[config.mk]
export PLATFORM = ihp-sg13g2
export DESIGN_NAME = seg_scan_ctrl
export DESIGN_NICKNAME = d
export VERILOG_FILES = /design/src/rtl/seg_pkg.sv /design/src/rtl/sev_segment_drvr.sv /design/src/rtl/seg_scan_ctrl.sv
export SDC_FILE = /design/constraint.sdc
export NUM_CORES = 1
export LEC_CHECK = 0
export ABC_AREA = 0
export BUFFER_PORTS_ARGS = -buffer_cell sg13g2_buf_2
export CAP_MARGIN = 20
export CORE_ASPECT_RATIO = 1.75
export CORE_MARGIN = 17
export CORE_UTILIZATION = 50
export CTS_CLUSTER_SIZE = 6
export DETAILED_ROUTE_END_ITERATION = 8
export PLACE_DENSITY_LB_ADDON = 0.1
export SYNTH_ARGS = -nofsm -noshare
export SYNTH_HDL_FRONTEND = slang
export SYNTH_HIERARCHICAL = 1
export SYNTH_SLANG_ARGS = --single-unit
[constraint.sdc]
create_clock -name clk -period 2.25 [get_ports clk]
set_input_delay 0.1125 -clock clk [delete_from_list [all_inputs] [get_ports clk]]
set_output_delay 0.1125 -clock clk [all_outputs]
set_load 0.05 [all_outputs]
[src/rtl/seg_pkg.sv]
// Shared types and constants for the seven-segment scan controller.
package seg_pkg;

    localparam int unsigned SEG_W = 7;

    localparam logic [SEG_W-1:0] SEG_OFF = 7'b0;

    typedef enum logic [1:0] {
        IDLE  = 2'd0,
        BLANK = 2'd1,
        SHOW  = 2'd2
    } scan_state_e;

endpackage

[src/rtl/sev_segment_drvr.sv]
// Hex nibble to seven-segment decoder, segments {a,b,c,d,e,f,g}, active-high.
module sev_segment_drvr
    import seg_pkg::*;
(
    input  logic [3:0]       hex_in,
    output logic [SEG_W-1:0] seg_c
);

    always_comb begin
        seg_c = SEG_OFF;
        case (hex_in)
            4'h0:    seg_c = 7'h7E;
            4'h1:    seg_c = 7'h30;
            4'h2:    seg_c = 7'h6D;
            4'h3:    seg_c = 7'h79;
            4'h4:    seg_c = 7'h33;
            4'h5:    seg_c = 7'h5B;
            4'h6:    seg_c = 7'h5F;
            4'h7:    seg_c = 7'h70;
            4'h8:    seg_c = 7'h7F;
            4'h9:    seg_c = 7'h7B;
            4'hA:    seg_c = 7'h77;
            4'hB:    seg_c = 7'h1F;
            4'hC:    seg_c = 7'h4E;
            4'hD:    seg_c = 7'h3D;
            4'hE:    seg_c = 7'h4F;
            4'hF:    seg_c = 7'h47;
            default: seg_c = SEG_OFF;
        endcase
    end

endmodule

[src/rtl/seg_scan_ctrl.sv]
// Time-multiplexed scan controller for a common-bus multi-digit seven-segment display.
// New values are double-buffered and only take effect at frame boundaries.
module seg_scan_ctrl
    import seg_pkg::*;
#(
    parameter int unsigned NUM_DIGITS   = 4,
    parameter int unsigned SHOW_CYCLES  = 1000,
    parameter int unsigned BLANK_CYCLES = 16
) (
    input  logic                    clk,
    input  logic                    rst_n,
    input  logic                    enable,
    input  logic                    blank_lz,
    input  logic [4*NUM_DIGITS-1:0] value_in,
    input  logic [NUM_DIGITS-1:0]   dp_in,
    input  logic                    value_valid,
    output logic                    value_ready,
    output logic [SEG_W-1:0]        ss_pattern_out,
    output logic                    dp_out,
    output logic [NUM_DIGITS-1:0]   digit_en_out,
    output logic                    frame_done
);

    localparam int unsigned VAL_W   = 4 * NUM_DIGITS;
    localparam int unsigned IDX_W   = (NUM_DIGITS > 1) ? $clog2(NUM_DIGITS) : 1;
    localparam int unsigned MAX_CYC = (SHOW_CYCLES > BLANK_CYCLES) ? SHOW_CYCLES : BLANK_CYCLES;
    localparam int unsigned CNT_W   = (MAX_CYC > 1) ? $clog2(MAX_CYC) : 1;

    localparam logic [IDX_W-1:0] LAST_IDX  = IDX_W'(NUM_DIGITS - 1);
    localparam logic [CNT_W-1:0] SHOW_END  = CNT_W'(SHOW_CYCLES - 1);
    localparam logic [CNT_W-1:0] BLANK_END = CNT_W'(BLANK_CYCLES - 1);

    scan_state_e state_q, state_d;
    logic [IDX_W-1:0] idx_q, idx_d;
    logic [CNT_W-1:0] cnt_q, cnt_d;

    logic [VAL_W-1:0]      disp_q, disp_d;
    logic [NUM_DIGITS-1:0] disp_dp_q, disp_dp_d;
    logic [VAL_W-1:0]      pend_q, pend_d;
    logic [NUM_DIGITS-1:0] pend_dp_q, pend_dp_d;
    logic                  pend_full_q, pend_full_d;

    logic xfer;
    logic cap;

    logic [3:0]            nib_sel;
    logic                  dp_sel;
    logic [NUM_DIGITS-1:0] en_sel;
    logic                  upper_zero;
    logic                  lz_blank;
    logic [SEG_W-1:0]      dec_seg_c;

    logic [SEG_W-1:0]      seg_d;
    logic                  dp_d;
    logic [NUM_DIGITS-1:0] en_d;
    logic                  fd_d;

    // Scan sequencing: IDLE -> (BLANK -> SHOW) per digit, wrapping at the last digit.
    always_comb begin
        state_d = state_q;
        idx_d   = idx_q;
        cnt_d   = cnt_q;
        xfer    = 1'b0;
        case (state_q)
            IDLE: begin
                idx_d = '0;
                cnt_d = '0;
                xfer  = pend_full_q;
                if (enable) begin
                    state_d = BLANK;
                end
            end
            BLANK: begin
                if (!enable) begin
                    state_d = IDLE;
                    idx_d   = '0;
                    cnt_d   = '0;
                end else if (cnt_q == BLANK_END) begin
                    state_d = SHOW;
                    cnt_d   = '0;
                end else begin
                    cnt_d = cnt_q + CNT_W'(1);
                end
            end
            SHOW: begin
                if (!enable) begin
                    state_d = IDLE;
                    idx_d   = '0;
                    cnt_d   = '0;
                end else if (cnt_q == SHOW_END) begin
                    state_d = BLANK;
                    cnt_d   = '0;
                    if (idx_q == LAST_IDX) begin
                        idx_d = '0;
                        xfer  = pend_full_q;
                    end else begin
                        idx_d = idx_q + IDX_W'(1);
                    end
                end else begin
                    cnt_d = cnt_q + CNT_W'(1);
                end
            end
            default: begin
                state_d = IDLE;
                idx_d   = '0;
                cnt_d   = '0;
            end
        endcase
    end

    // Pending buffer; a capture can never coincide with a transfer since ready is low while full.
    always_comb begin
        cap         = value_valid && value_ready;
        pend_d      = pend_q;
        pend_dp_d   = pend_dp_q;
        pend_full_d = pend_full_q;
        disp_d      = disp_q;
        disp_dp_d   = disp_dp_q;
        if (xfer) begin
            disp_d      = pend_q;
            disp_dp_d   = pend_dp_q;
            pend_full_d = 1'b0;
        end
        if (cap) begin
            pend_d      = value_in;
            pend_dp_d   = dp_in;
            pend_full_d = 1'b1;
        end
    end

    // Digit select and leading-zero detection for the digit about to be driven.
    always_comb begin
        nib_sel    = 4'h0;
        dp_sel     = 1'b0;
        en_sel     = '0;
        upper_zero = 1'b1;
        for (int i = 0; i < NUM_DIGITS; i++) begin
            if (IDX_W'(i) == idx_d) begin
                nib_sel   = disp_q[4*i +: 4];
                dp_sel    = disp_dp_q[i];
                en_sel[i] = 1'b1;
            end
            if ((IDX_W'(i) >= idx_d) && (disp_q[4*i +: 4] != 4'h0)) begin
                upper_zero = 1'b0;
            end
        end
        lz_blank = blank_lz && (idx_d != '0) && upper_zero;
    end

    sev_segment_drvr u_dec (
        .hex_in (nib_sel),
        .seg_c  (dec_seg_c)
    );

    // Next output values follow the next state so enables and segments switch together.
    always_comb begin
        seg_d = SEG_OFF;
        dp_d  = 1'b0;
        en_d  = '0;
        fd_d  = 1'b0;
        if (state_d == SHOW) begin
            en_d  = en_sel;
            seg_d = lz_blank ? SEG_OFF : dec_seg_c;
            dp_d  = dp_sel;
            fd_d  = (idx_d == LAST_IDX) && (cnt_d == SHOW_END);
        end
    end

    always_ff @(posedge clk or negedge rst_n) begin
        if (!rst_n) begin
            state_q <= IDLE;
            idx_q   <= '0;
            cnt_q   <= '0;
        end else begin
            state_q <= state_d;
            idx_q   <= idx_d;
            cnt_q   <= cnt_d;
        end
    end

    always_ff @(posedge clk or negedge rst_n) begin
        if (!rst_n) begin
            disp_q      <= '0;
            disp_dp_q   <= '0;
            pend_q      <= '0;
            pend_dp_q   <= '0;
            pend_full_q <= 1'b0;
        end else begin
            disp_q      <= disp_d;
            disp_dp_q   <= disp_dp_d;
            pend_q      <= pend_d;
            pend_dp_q   <= pend_dp_d;
            pend_full_q <= pend_full_d;
        end
    end

    always_ff @(posedge clk or negedge rst_n) begin
        if (!rst_n) begin
            value_ready    <= 1'b0;
            ss_pattern_out <= SEG_OFF;
            dp_out         <= 1'b0;
            digit_en_out   <= '0;
            frame_done     <= 1'b0;
        end else begin
            value_ready    <= !pend_full_d;
            ss_pattern_out <= seg_d;
            dp_out         <= dp_d;
            digit_en_out   <= en_d;
            frame_done     <= fd_d;
        end
    end

endmodule
==> run summary, run 1 <==
Drt first pass iters -> 4
Maxcap violations -> 0
Largest area contributor in the netlist -> dfrbpq_1
Ant. Diodes -> 0
Dpl cells -> 319
Port bufs -> 38
Crit-path max FO -> 8
Crit share post-route -> 0.891
Outcome -> complete, but fails checks
CTS tree -> built
Seq/Total Area, Yosys -> 0.582
Worst r2r src -> cnt_q[5]
Min cycle time layout -> 2.00 ns
Simple logic cell fraction of the synthesized area -> 0.149
Area of the multi-input gates -> 0.00224 mm²
Chip height -> 177 µm
Worst-margin pin slew -> 0.428 ns
CTS Buffer Depth -> 2
Synth warn -> 4
Post-synthesis cell type count -> 32
Metal2 usage -> 0.190
Critical Path RT -> 2.42 ns
Metal4 Track Usage GR -> 0
Max transition margin -> 0.829
Num CTS Buffers -> 17
Min-delay src -> dp_in[2]
Initial antenna violation count -> 0
Sequential share of power -> 0.518
Worst Slack Setup Final -> 0.246 ns
Final Net Count -> 370
Setup tns final -> 0 ns
Most numerous cell in the Yosys netlist -> dfrbpq_1
Metal3 GRT Util -> 0.0837
Layout cell share with drive strength beyond 1 -> 0.167
Pins over their fanout limit -> 1
Skew final -> 0.00428 ns
Pwr/cell area -> 634 mW/mm²
Switching share of power -> 0.190
Mux contribution to synthesized area -> 0.161
Combinational family with the most area after synthesis -> multiplexers
Hold Crit Class -> input pin to flop
Number of global-route vias before repair -> 2222
Starting Density -> 0.512
Clk pwr share -> 0.333
Fin. Hold Viols -> 0
Total gr overflow -> 0
RePlAce Congestion -> 0.473
Compound-gate portion of the synthesized area -> 0.0537
RSZ-0062 raised after global routing -> false
Metal4 wire len -> 137 µm
Combinational share of power -> 0.149
Flops & latches, synth -> 69
Grt peak-use layer -> Metal2
Post-Syn Area -> 0.00581 mm²
Worst Hold Margin -> 0.0147 ns
CP Capture Type -> flop
Wire length on Metal3 -> 3300 µm
1st-iter DRT viols -> 66
CTS H-tree lvls -> 4
Core footprint -> 0.0113 mm²
Violated checks -> fanout limit
Well tap count -> 0
Leakage power -> 0.323 µW
Finished Layout Cells -> 354
XOR/XNOR share of the synthesized area -> 0.0225
CP Launch Type -> flop
Fillers -> 546
Max Freq -> 499 MHz
WL Metal2 -> 5310 µm
Later-pin clock latency in the skew report -> 0.29 ns
Total die area -> 0.0204 mm²
Data arrival time of the worst path -> 2.18 ns
Syn_nets -> 295
Vias per cell -> 5.99
Setup violations, final -> 0
Area grow syn2layout -> 22.3%
WL/cell -> 24.7 µm
Via Count -> 2122
Clk slew on worst S/H paths -> 0.03 ns
IR drop worst, VDD -> 5790 µV
Total Wirelength -> 8750 µm
Overall power -> 4510 µW
Avg Cell Area, Syn -> 21.5 µm²
First-pass GRT wire length -> 14300 µm
Share of the synthesized area in the top cell type -> 0.582
Post-detail-place hpwl -> 6740 µm
Post-Synthesis Cells -> 270
Antenna Violating Nets Remaining -> 0
Register area -> 0.00338 mm²
Setup WS pre-CTS -> 0.274 ns
Clock Root Buffer -> buf_8
CTS Sinks -> 69
Most common flop cell mapped by yosys -> dfrbpq_1
Max Slew Vio Count -> 0
Switching power -> 856 µW
Internal Power -> 3650 µW
Largest net degree at the start of global routing -> 17
Num rows -> 37
Die Span X -> 115 µm
Synth area leaders -> dfrbpq_1 58%, mux2_1 13%, nor2_1 2.7%, mux4_1 2.6%, and2_1 2.2%
Synth cell count leaders -> 69 x dfrbpq_1, 43 x mux2_1, 22 x nor2_1
I/O pins -> 39
Overall Global Routing Usage -> 0.0646
CP startpoint -> cnt_q[5]
Residual DRC count -> 0
WS Path Type -> flop to flop
==> through the flow <==
step                      instance area [µm²]  utilization
after global placement                   6180        0.545
after floorplan                          5810            -
final                                    7100        0.626
after CTS                                7010        0.617
after detailed placement                 6180        0.545
after global routing                     7100        0.626
==> area by class of cell <==
class,instances,share of cell area
clock inverters,11,0.00843
repair buffers,65,0.0851
clock buffers,17,0.105
multi-input cells,182,0.316
inverters,10,0.00945
flip-flops and latches,69,0.476
==> flip-flops by register name, indices dropped and copies added (netlist names) <==
signal / count
disp_q: 16
ss_pattern_out: 7
cnt_q: 10
state_q: 2
pend_dp_q: 4
dp_out: 1
pend_full_q: 1
digit_en_out: 4
pend_q: 16
value_ready: 1
frame_done: 1
disp_dp_q: 4
idx_q: 2
==> final timing paths <==
path                                     endpoint  slack (ns)  cells past startpoint
worst max-delay path            ss_pattern_out[3]        0.25                     10
worst min-delay path                 pend_dp_q[2]        0.01                      2
worst max register to register  ss_pattern_out[3]        0.25                     10
worst min register to register       disp_dp_q[3]        0.31                      1
max in group asynchronous              disp_q[13]        1.52                      4
min in group asynchronous               disp_q[7]        0.05                      1
==> cell usage in the layout (no fill, tap or decap), drive strengths merged, types with 4 or more instances in the layout <==
cell and n:
a21oi 8, a22oi 9, and2 15, buf 75, dfrbpq 69, dlygate4sd3 7, inv 21, mux2 43
mux4 4, nand2 15, nand2b 7, nand3 6, nor2 22, nor2b 6, nor4 7, o21ai 11
or2 4, xor2 6
==> critical path, cell delays in order, from the launching register on <==
cell      delay (ns)
dfrbpq_1        0.24
nand2b_1        0.17
nor4_2          0.22
mux2_1          0.24
nand2_1         0.17
mux4_1          0.34
buf_1           0.17
nor2_1          0.11
a22oi_1         0.08
o21ai_1         0.05
and2_1          0.09
==> logic make-up (layout without fill, tap and decap cells) <==
logic type / count (synthesis) / count (layout)
XOR/XNOR: 9 / 9
multiplexers: 47 / 47
AO/OA/AOI/OAI: 31 / 31
buffers and inverters: 19 / 103
flip-flops: 69 / 69
AND/OR/NAND/NOR: 95 / 95
==> layer usage <==
metal,share of wire,up-vias
Metal5,0,-
Metal4,0.016,0
Metal3,0.38,30
Metal2,0.61,916
Metal1,-,1176
==> power by group through the flow <==
stage | sequential, µW | combinational (µW) | clock, µW
after floorplan | 2300 | 566 | 0
after global placement | 2360 | 650 | 0
after detailed placement | 2360 | 663 | 0
after CTS | 2350 | 667 | 1520
after global routing | 2380 | 737 | 1580
final | 2330 | 672 | 1500
==> timing repair <==
action                    CTS  global route
hold buffers                1             6
gates resized for setup     0             0
hold endpoints to repair    1             6
setup buffers               0             0
No activity file was read; power rests on OpenSTA's default activity.
==> run 2, diff against run 1 <==
CORE_UTILIZATION = 45   (was 50)
clock period = 2.3 ns   (was 2.25 ns; I/O delays follow)
==> run 2 against run 1 <==
Net effect: the flow still finishes with violations (fanout limit); core utilization shrank 5.3 points; critical path type unchanged; power shrank 2.0%; sequential cell count is the same.
==> run summary, run 2 (synthesis results as in run 1) <==
Area of the multi-input gates -> 0.00224 mm² (unchanged)
Setup WS pre-CTS -> 0.275 ns (was 0.274 ns)
Critical Path RT -> 2.48 ns (was 2.42 ns)
Critical Path Stages -> 10 (unchanged)
Area grow syn2layout -> 24.3% (was 22.3%)
Crit path cell chain -> nand2b_1 -> nor4_2 -> mux2_1 -> nand2_1 -> mux4_1 -> buf_1 -> buf_1 -> nor2_1 -> a221oi_1 -> and2_1 (was nand2b_1 -> nor4_2 -> mux2_1 -> nand2_1 -> mux4_1 -> buf_1 -> nor2_1 -> a22oi_1 -> o21ai_1 -> and2_1)
Violated checks -> fanout limit (unchanged)
Metal4 wire len -> 157 µm (was 137 µm)
Data arrival time of the worst path -> 2.24 ns (was 2.18 ns)
Later-pin clock latency in the skew report -> 0.30 ns (was 0.29 ns)
Hold Crit Class -> input pin to flop (unchanged)
Leading registers by flop count -> disp_q: 16 flops, pend_q: 16 flops, cnt_q: 10 flops (unchanged)
Layout cell share with drive strength beyond 1 -> 0.172 (was 0.167)
Slowest cell on crit path -> mux4_1 (unchanged)
RSZ-0062 raised after global routing -> false (unchanged)
Chip height -> 184 µm (was 177 µm)
Ant. Diodes -> 0 (unchanged)
DP Area -> 0.00620 mm² (was 0.00618 mm²)
Worst Hold Margin -> 0.0144 ns (was 0.0147 ns)
Clk slew on worst S/H paths -> 0.03 ns (about the same)
Total Wirelength -> 8990 µm (was 8750 µm)
Setup tns final -> 0 ns (unchanged)
Cell mode on critical path -> buf_1
Fillers -> 656 (was 546)
Most frequent cells in the layout -> 69 x dfrbpq_1, 43 x mux2_1, 40 x buf_2, 22 x nor2_1, 20 x inv_1 (was 69 x dfrbpq_1, 43 x mux2_1, 38 x buf_2, 22 x nor2_1)
WS Path Type -> flop to flop (unchanged)
FF-to-FF setup slack -> 0.24 ns (was 0.25 ns)
Crit-path max FO -> 7 (was 8)
Total gr overflow -> 0 (unchanged)
IR drop worst, VDD -> 4650 µV (was 5790 µV)
Initial antenna violation count -> 0 (unchanged)
Residual DRC count -> 0 (unchanged)
Final Net Count -> 377 (was 370)
Clock Root Buffer -> buf_8 (unchanged)
RePlAce Congestion -> 0.472 (was 0.473)
Vias per cell -> 5.95 (was 5.99)
Well tap count -> 0 (unchanged)
Wire length on Metal3 -> 3400 µm (was 3300 µm)
Core footprint -> 0.0126 mm² (was 0.0113 mm²)
CP peak stage delay -> 0.30 ns (was 0.34 ns)
Num CTS Buffers -> 17 (unchanged)
Final instance area -> 0.00722 mm² (was 0.00710 mm²)
Max transition margin -> 0.834 (was 0.829)
Max Freq -> 486 MHz (was 499 MHz)
CP Launch Type -> flop (unchanged)
Register area -> 0.00338 mm² (unchanged)
Crit share post-route -> 0.895 (was 0.891)
Most common cell after layout, fill and taps aside -> dfrbpq_1 (unchanged)
Overall Global Routing Usage -> 0.0618 (was 0.0646)
WL Metal2 -> 5430 µm (was 5310 µm)
CTS H-tree lvls -> 4 (unchanged)
Crit path to -> ss_pattern_out[0] (was ss_pattern_out[3])
Setup violations, final -> 0 (unchanged)
Post-detail-place hpwl -> 6780 µm (was 6740 µm)
Worst r2r src -> cnt_q[5] (unchanged)
CTS Sinks -> 69 (unchanged)
Via Count -> 2147 (was 2122)
R2R Path End -> ss_pattern_out[0] (was ss_pattern_out[3])
Maxcap violations -> 0 (unchanged)
CTS tree -> built (unchanged)
1st-iter DRT viols -> 101 (was 66)
I/O pins -> 39 (unchanged)
Worst-margin pin slew -> 0.415 ns (was 0.428 ns)
WL/cell -> 24.9 µm (was 24.7 µm)
Antenna Violating Nets Remaining -> 0 (unchanged)
Drt first pass iters -> 4 (unchanged)
CTS Buffer Depth -> 2 (unchanged)
Pwr/cell area -> 612 mW/mm² (was 634 mW/mm²)
Num rows -> 39 (was 37)
Worst reg2reg path depth -> 10 (unchanged)
First-pass GRT wire length -> 14500 µm (was 14300 µm)
Die Span X -> 120 µm (was 115 µm)
Number of global-route vias before repair -> 2235 (was 2222)
CP startpoint -> cnt_q[5] (unchanged)
Critical path's top delay family -> simple AND/OR/NAND/NOR gates (unchanged)
Port bufs -> 38 (unchanged)
Largest net degree at the start of global routing -> 17 (unchanged)
Skew final -> 0.0125 ns (was 0.00428 ns)
Pins over their fanout limit -> 1 (unchanged)
Min cycle time layout -> 2.06 ns (was 2.00 ns)
Fin. Hold Viols -> 0 (unchanged)
Total die area -> 0.0221 mm² (was 0.0204 mm²)
Post-cts gate resize count -> 0 (unchanged)
Crit path buffers/inverters -> 2 (was 1)
Max Slew Vio Count -> 0 (unchanged)
Starting Density -> 0.461 (was 0.512)
Worst Slack Setup Final -> 0.243 ns (was 0.246 ns)
Outcome -> complete, but fails checks (unchanged)
CP Capture Type -> flop (unchanged)
Leakage power -> 0.390 µW (was 0.323 µW)
-- run 2: worst min-delay path by stage --
stage | from | end | slack [ns] | cells past startpoint
after global placement | pend_full_q | pend_full_q | 0.30 | 2
final | value_in[4] | pend_q[4] | 0.01 | 2
after floorplan | enable | state_q[0] | 0.19 | 2
after detailed placement | pend_full_q | pend_full_q | 0.30 | 2
after CTS | value_in[14] | pend_q[14] | 0.001 | 2
after global routing | value_in[0] | pend_q[0] | 0.002 | 2
-- run 2: layout make-up --
cell class / count / area share
flip-flops and latches: 69 / 0.468
multi-input cells: 182 / 0.311
clock buffers: 17 / 0.104
repair buffers: 72 / 0.0998
inverters: 10 / 0.00930
clock inverters: 11 / 0.00829
-- run 2: where the power goes --
| part | internal [µW] | total (µW) | switching, µW |
|---|---|---|---|
| logic | 397 | 665 | 268 |
| registers | 2130 | 2280 | 148 |
| clock network | 1050 | 1470 | 416 |
| total | 3580 | 4420 | 832 |
-- run 2: per-layer routing --
| layer | global-route usage | share of wire | vias to the layer above |
|---|---|---|---|
| Metal1 | - | - | 1195 |
| Metal2 | 0.172 | 0.60 | 925 |
| Metal4 | 0 | 0.017 | 0 |
| Metal3 | 0.0846 | 0.38 | 27 |
| Metal5 | 0 | 0 | - |
-- run 2: stage by stage --
step                      std cells  power (µW)  utilization
final                           361        4420        0.573
after global routing            361        4610        0.573
after CTS                       358        4460        0.569
after detailed placement        320        2960        0.492
after global placement          320        2950        0.492
after floorplan                 270        2810            -
-- run 2: worst register-to-register path, stage by stage (launching register included) --
cell      delay [ns]
dfrbpq_1        0.24
nand2b_1        0.17
nor4_2          0.22
mux2_1          0.20
nand2_1         0.20
mux4_1          0.30
buf_1           0.15
buf_1           0.13
nor2_1          0.06
a221oi_1        0.16
and2_1          0.11
-- run 2: what timing repair did --
item                      in CTS  in global routing
hold endpoints to repair      10                  3
hold buffers                  10                  3
setup buffers                  0                  0
==> run 3, diff against run 2 <==
CORE_UTILIZATION = 30   (was 45)
clock period = 2.6 ns   (was 2.3 ns; I/O delays follow)
==> run 3 against run 2 <==
Net effect: the run still ends with fanout limit unresolved; register-to-register slack improved by 0.20 ns; global-route usage fell by 1.5 points; clock skew fell by 0.0072 ns; die area rose by 37%; critical path depth did not move; sequential cell count did not move; maximum frequency fell by 4.6%; critical endpoint is now ss_pattern_out[3]; highest routed layer unchanged.
==> run summary, run 3 (synthesis results as in run 1) <==
Outcome -> complete, but fails checks (unchanged)
Violated checks -> fanout limit (unchanged)
Final instance area -> 0.00705 mm² (was 0.00722 mm²)
Via Count -> 2076 (was 2147)
Clk pwr share -> 0.335 (was 0.333)
Port bufs -> 38 (unchanged)
Sequential share of power -> 0.518 (was 0.517)
Critical Path RT -> 2.77 ns (was 2.48 ns)
Most frequent cells in the layout -> 69 x dfrbpq_1, 43 x mux2_1, 39 x buf_2, 22 x nor2_1, 20 x inv_1 (was 69 x dfrbpq_1, 43 x mux2_1, 40 x buf_2, 22 x nor2_1, 20 x inv_1)
Max transition margin -> 0.830 (was 0.834)
1st-iter DRT viols -> 100 (was 101)
Worst-margin pin slew -> 0.427 ns (was 0.415 ns)
Chip height -> 218 µm (was 184 µm)
CP Capture Type -> flop (unchanged)
I/O pins -> 39 (unchanged)
Overall Global Routing Usage -> 0.0468 (was 0.0618)
Total die area -> 0.0304 mm² (was 0.0221 mm²)
CP Launch Type -> flop (unchanged)
Crit share post-route -> 0.829 (was 0.895)
Initial antenna violation count -> 0 (unchanged)
Clk slew on worst S/H paths -> 0.03 ns (about the same)
Area of the multi-input gates -> 0.00224 mm² (unchanged)
Layout cell share with drive strength beyond 1 -> 0.171 (was 0.172)
WS Path Type -> flop to flop (unchanged)
Util after Layout -> 0.371 (was 0.573)
Setup violations, final -> 0 (unchanged)
Vias per cell -> 5.93 (was 5.95)
RSZ-0062 raised after global routing -> false (unchanged)
Antenna Violating Nets Remaining -> 0 (unchanged)
Residual DRC count -> 0 (unchanged)
Well tap count -> 0 (unchanged)
Most common cell after layout, fill and taps aside -> dfrbpq_1 (unchanged)
Leakage power -> 0.796 µW (was 0.390 µW)
Max Freq -> 464 MHz (was 486 MHz)
Fin. Hold Viols -> 0 (unchanged)
Die Span X -> 139 µm (was 120 µm)
Switching share of power -> 0.192 (was 0.188)
Internal Power -> 3160 µW (was 3580 µW)
Min cycle time layout -> 2.16 ns (was 2.06 ns)
Num rows -> 48 (was 39)
CTS tree -> built (unchanged)
Hold Crit Class -> input pin to flop (unchanged)
Post-detail-place hpwl -> 7420 µm (was 6780 µm)
Pins over their fanout limit -> 1 (unchanged)
Total Wirelength -> 9580 µm (was 8990 µm)
Total gr overflow -> 0 (unchanged)
Num CTS Buffers -> 17 (unchanged)
Area grow syn2layout -> 21.4% (was 24.3%)
Starting Density -> 0.306 (was 0.461)
Overall power -> 3910 µW (was 4420 µW)
Later-pin clock latency in the skew report -> 0.29 ns (was 0.30 ns)
Drt first pass iters -> 4 (unchanged)
CTS Sinks -> 69 (unchanged)
CTS Buffer Depth -> 2 (unchanged)
Clock Root Buffer -> buf_8 (unchanged)
Leading registers by flop count -> disp_q: 16 flops, pend_q: 16 flops, cnt_q: 10 flops (unchanged)
Number of global-route vias before repair -> 2307 (was 2235)
Final Net Count -> 366 (was 377)
Largest net degree at the start of global routing -> 17 (unchanged)
Max Slew Vio Count -> 0 (unchanged)
Register area -> 0.00338 mm² (unchanged)
Worst Hold Margin -> 0.0286 ns (was 0.0144 ns)
Switching power -> 752 µW (was 832 µW)
Setup tns final -> 0 ns (unchanged)
WL/cell -> 27.4 µm (was 24.9 µm)
CTS H-tree lvls -> 4 (unchanged)
Data arrival time of the worst path -> 2.33 ns (was 2.24 ns)
DP Area -> 0.00617 mm² (was 0.00620 mm²)
Maxcap violations -> 0 (unchanged)
Crit-path max FO -> 8 (was 7)
Skew final -> 0.00533 ns (was 0.0125 ns)
Core footprint -> 0.0190 mm² (was 0.0126 mm²)
IR drop worst, VDD -> 3730 µV (was 4650 µV)
Fillers -> 1172 (was 656)
Ant. Diodes -> 0 (unchanged)
Combinational share of power -> 0.147 (was 0.150)
First-pass GRT wire length -> 15100 µm (was 14500 µm)
Pwr/cell area -> 555 mW/mm² (was 612 mW/mm²)
RePlAce Congestion -> 0.473 (was 0.472)
[run 3: cell count changes in the layout (fill, tap and decap cells not counted)]
cell | before | now
dlygate4sd3_1 | 13 | 4
buf_2 | 40 | 39
buf_4 | 1 | 0
[run 3: worst paths after layout]
| path | start | endpoint | slack [ns] | cells past startpoint |
|---|---|---|---|---|
| setup / recovery | cnt_q[0] | ss_pattern_out[3] | 0.44 | 10 |
| hold / removal | dp_in[0] | pend_dp_q[0] | 0.03 | 2 |
| setup reg to reg | cnt_q[0] | ss_pattern_out[3] | 0.44 | 10 |
| hold reg to reg | pend_q[2] | pend_q[2] | 0.31 | 1 |
| max in group asynchronous | rst_n | ss_pattern_out[2] | 1.80 | 4 |
| min in group asynchronous | rst_n | pend_dp_q[1] | 0.05 | 1 |
[run 3: per-stage QoR]
step / cells / setup WS, ns
after global routing: 350 / 0.255
final: 350 / 0.443
after CTS: 347 / 0.431
after detailed placement: 318 / 0.455
after floorplan: 270 / 0.716
after global placement: 318 / 0.511
[run 3: metal layers]
metal   wire length (µm)  track usage
Metal2              5800        0.125
Metal5                 0            0
Metal4                23            0
Metal3              3760       0.0689
[run 3: layout make-up]
class,count,area share
Clock buffer,17,0.106
Inverter,10,0.00952
Timing Repair Buffer,61,0.0780
Clock inverter,11,0.00849
Sequential cell,69,0.480
Multi-Input combinational cell,182,0.318
[run 3: power by group through the flow]
stage                     clock network (µW)  registers (µW)  logic [µW]
after floorplan                            0            1990         490
after global placement                     0            2060         565
after detailed placement                   0            2050         573
after CTS                               1340            2040         576
after global routing                    1380            2070         634
final                                   1310            2030         575
[run 3: repair_timing]
action                                 in CTS  in global routing
endpoints found under the hold margin       1                  3
setup buffers                               0                  0
hold buffers                                1                  3
resized for setup                           0                  0
[run 3: critical path, cell delays in order (launching register included)]
cell and delay [ns]:
dfrbpq_1 0.25, nand3_1 0.27, nor4_2 0.23, mux2_1 0.24, nand2_1 0.18, mux4_1 0.37
buf_1 0.16, nor2_1 0.12, a22oi_1 0.08, o21ai_1 0.05, and2_1 0.09
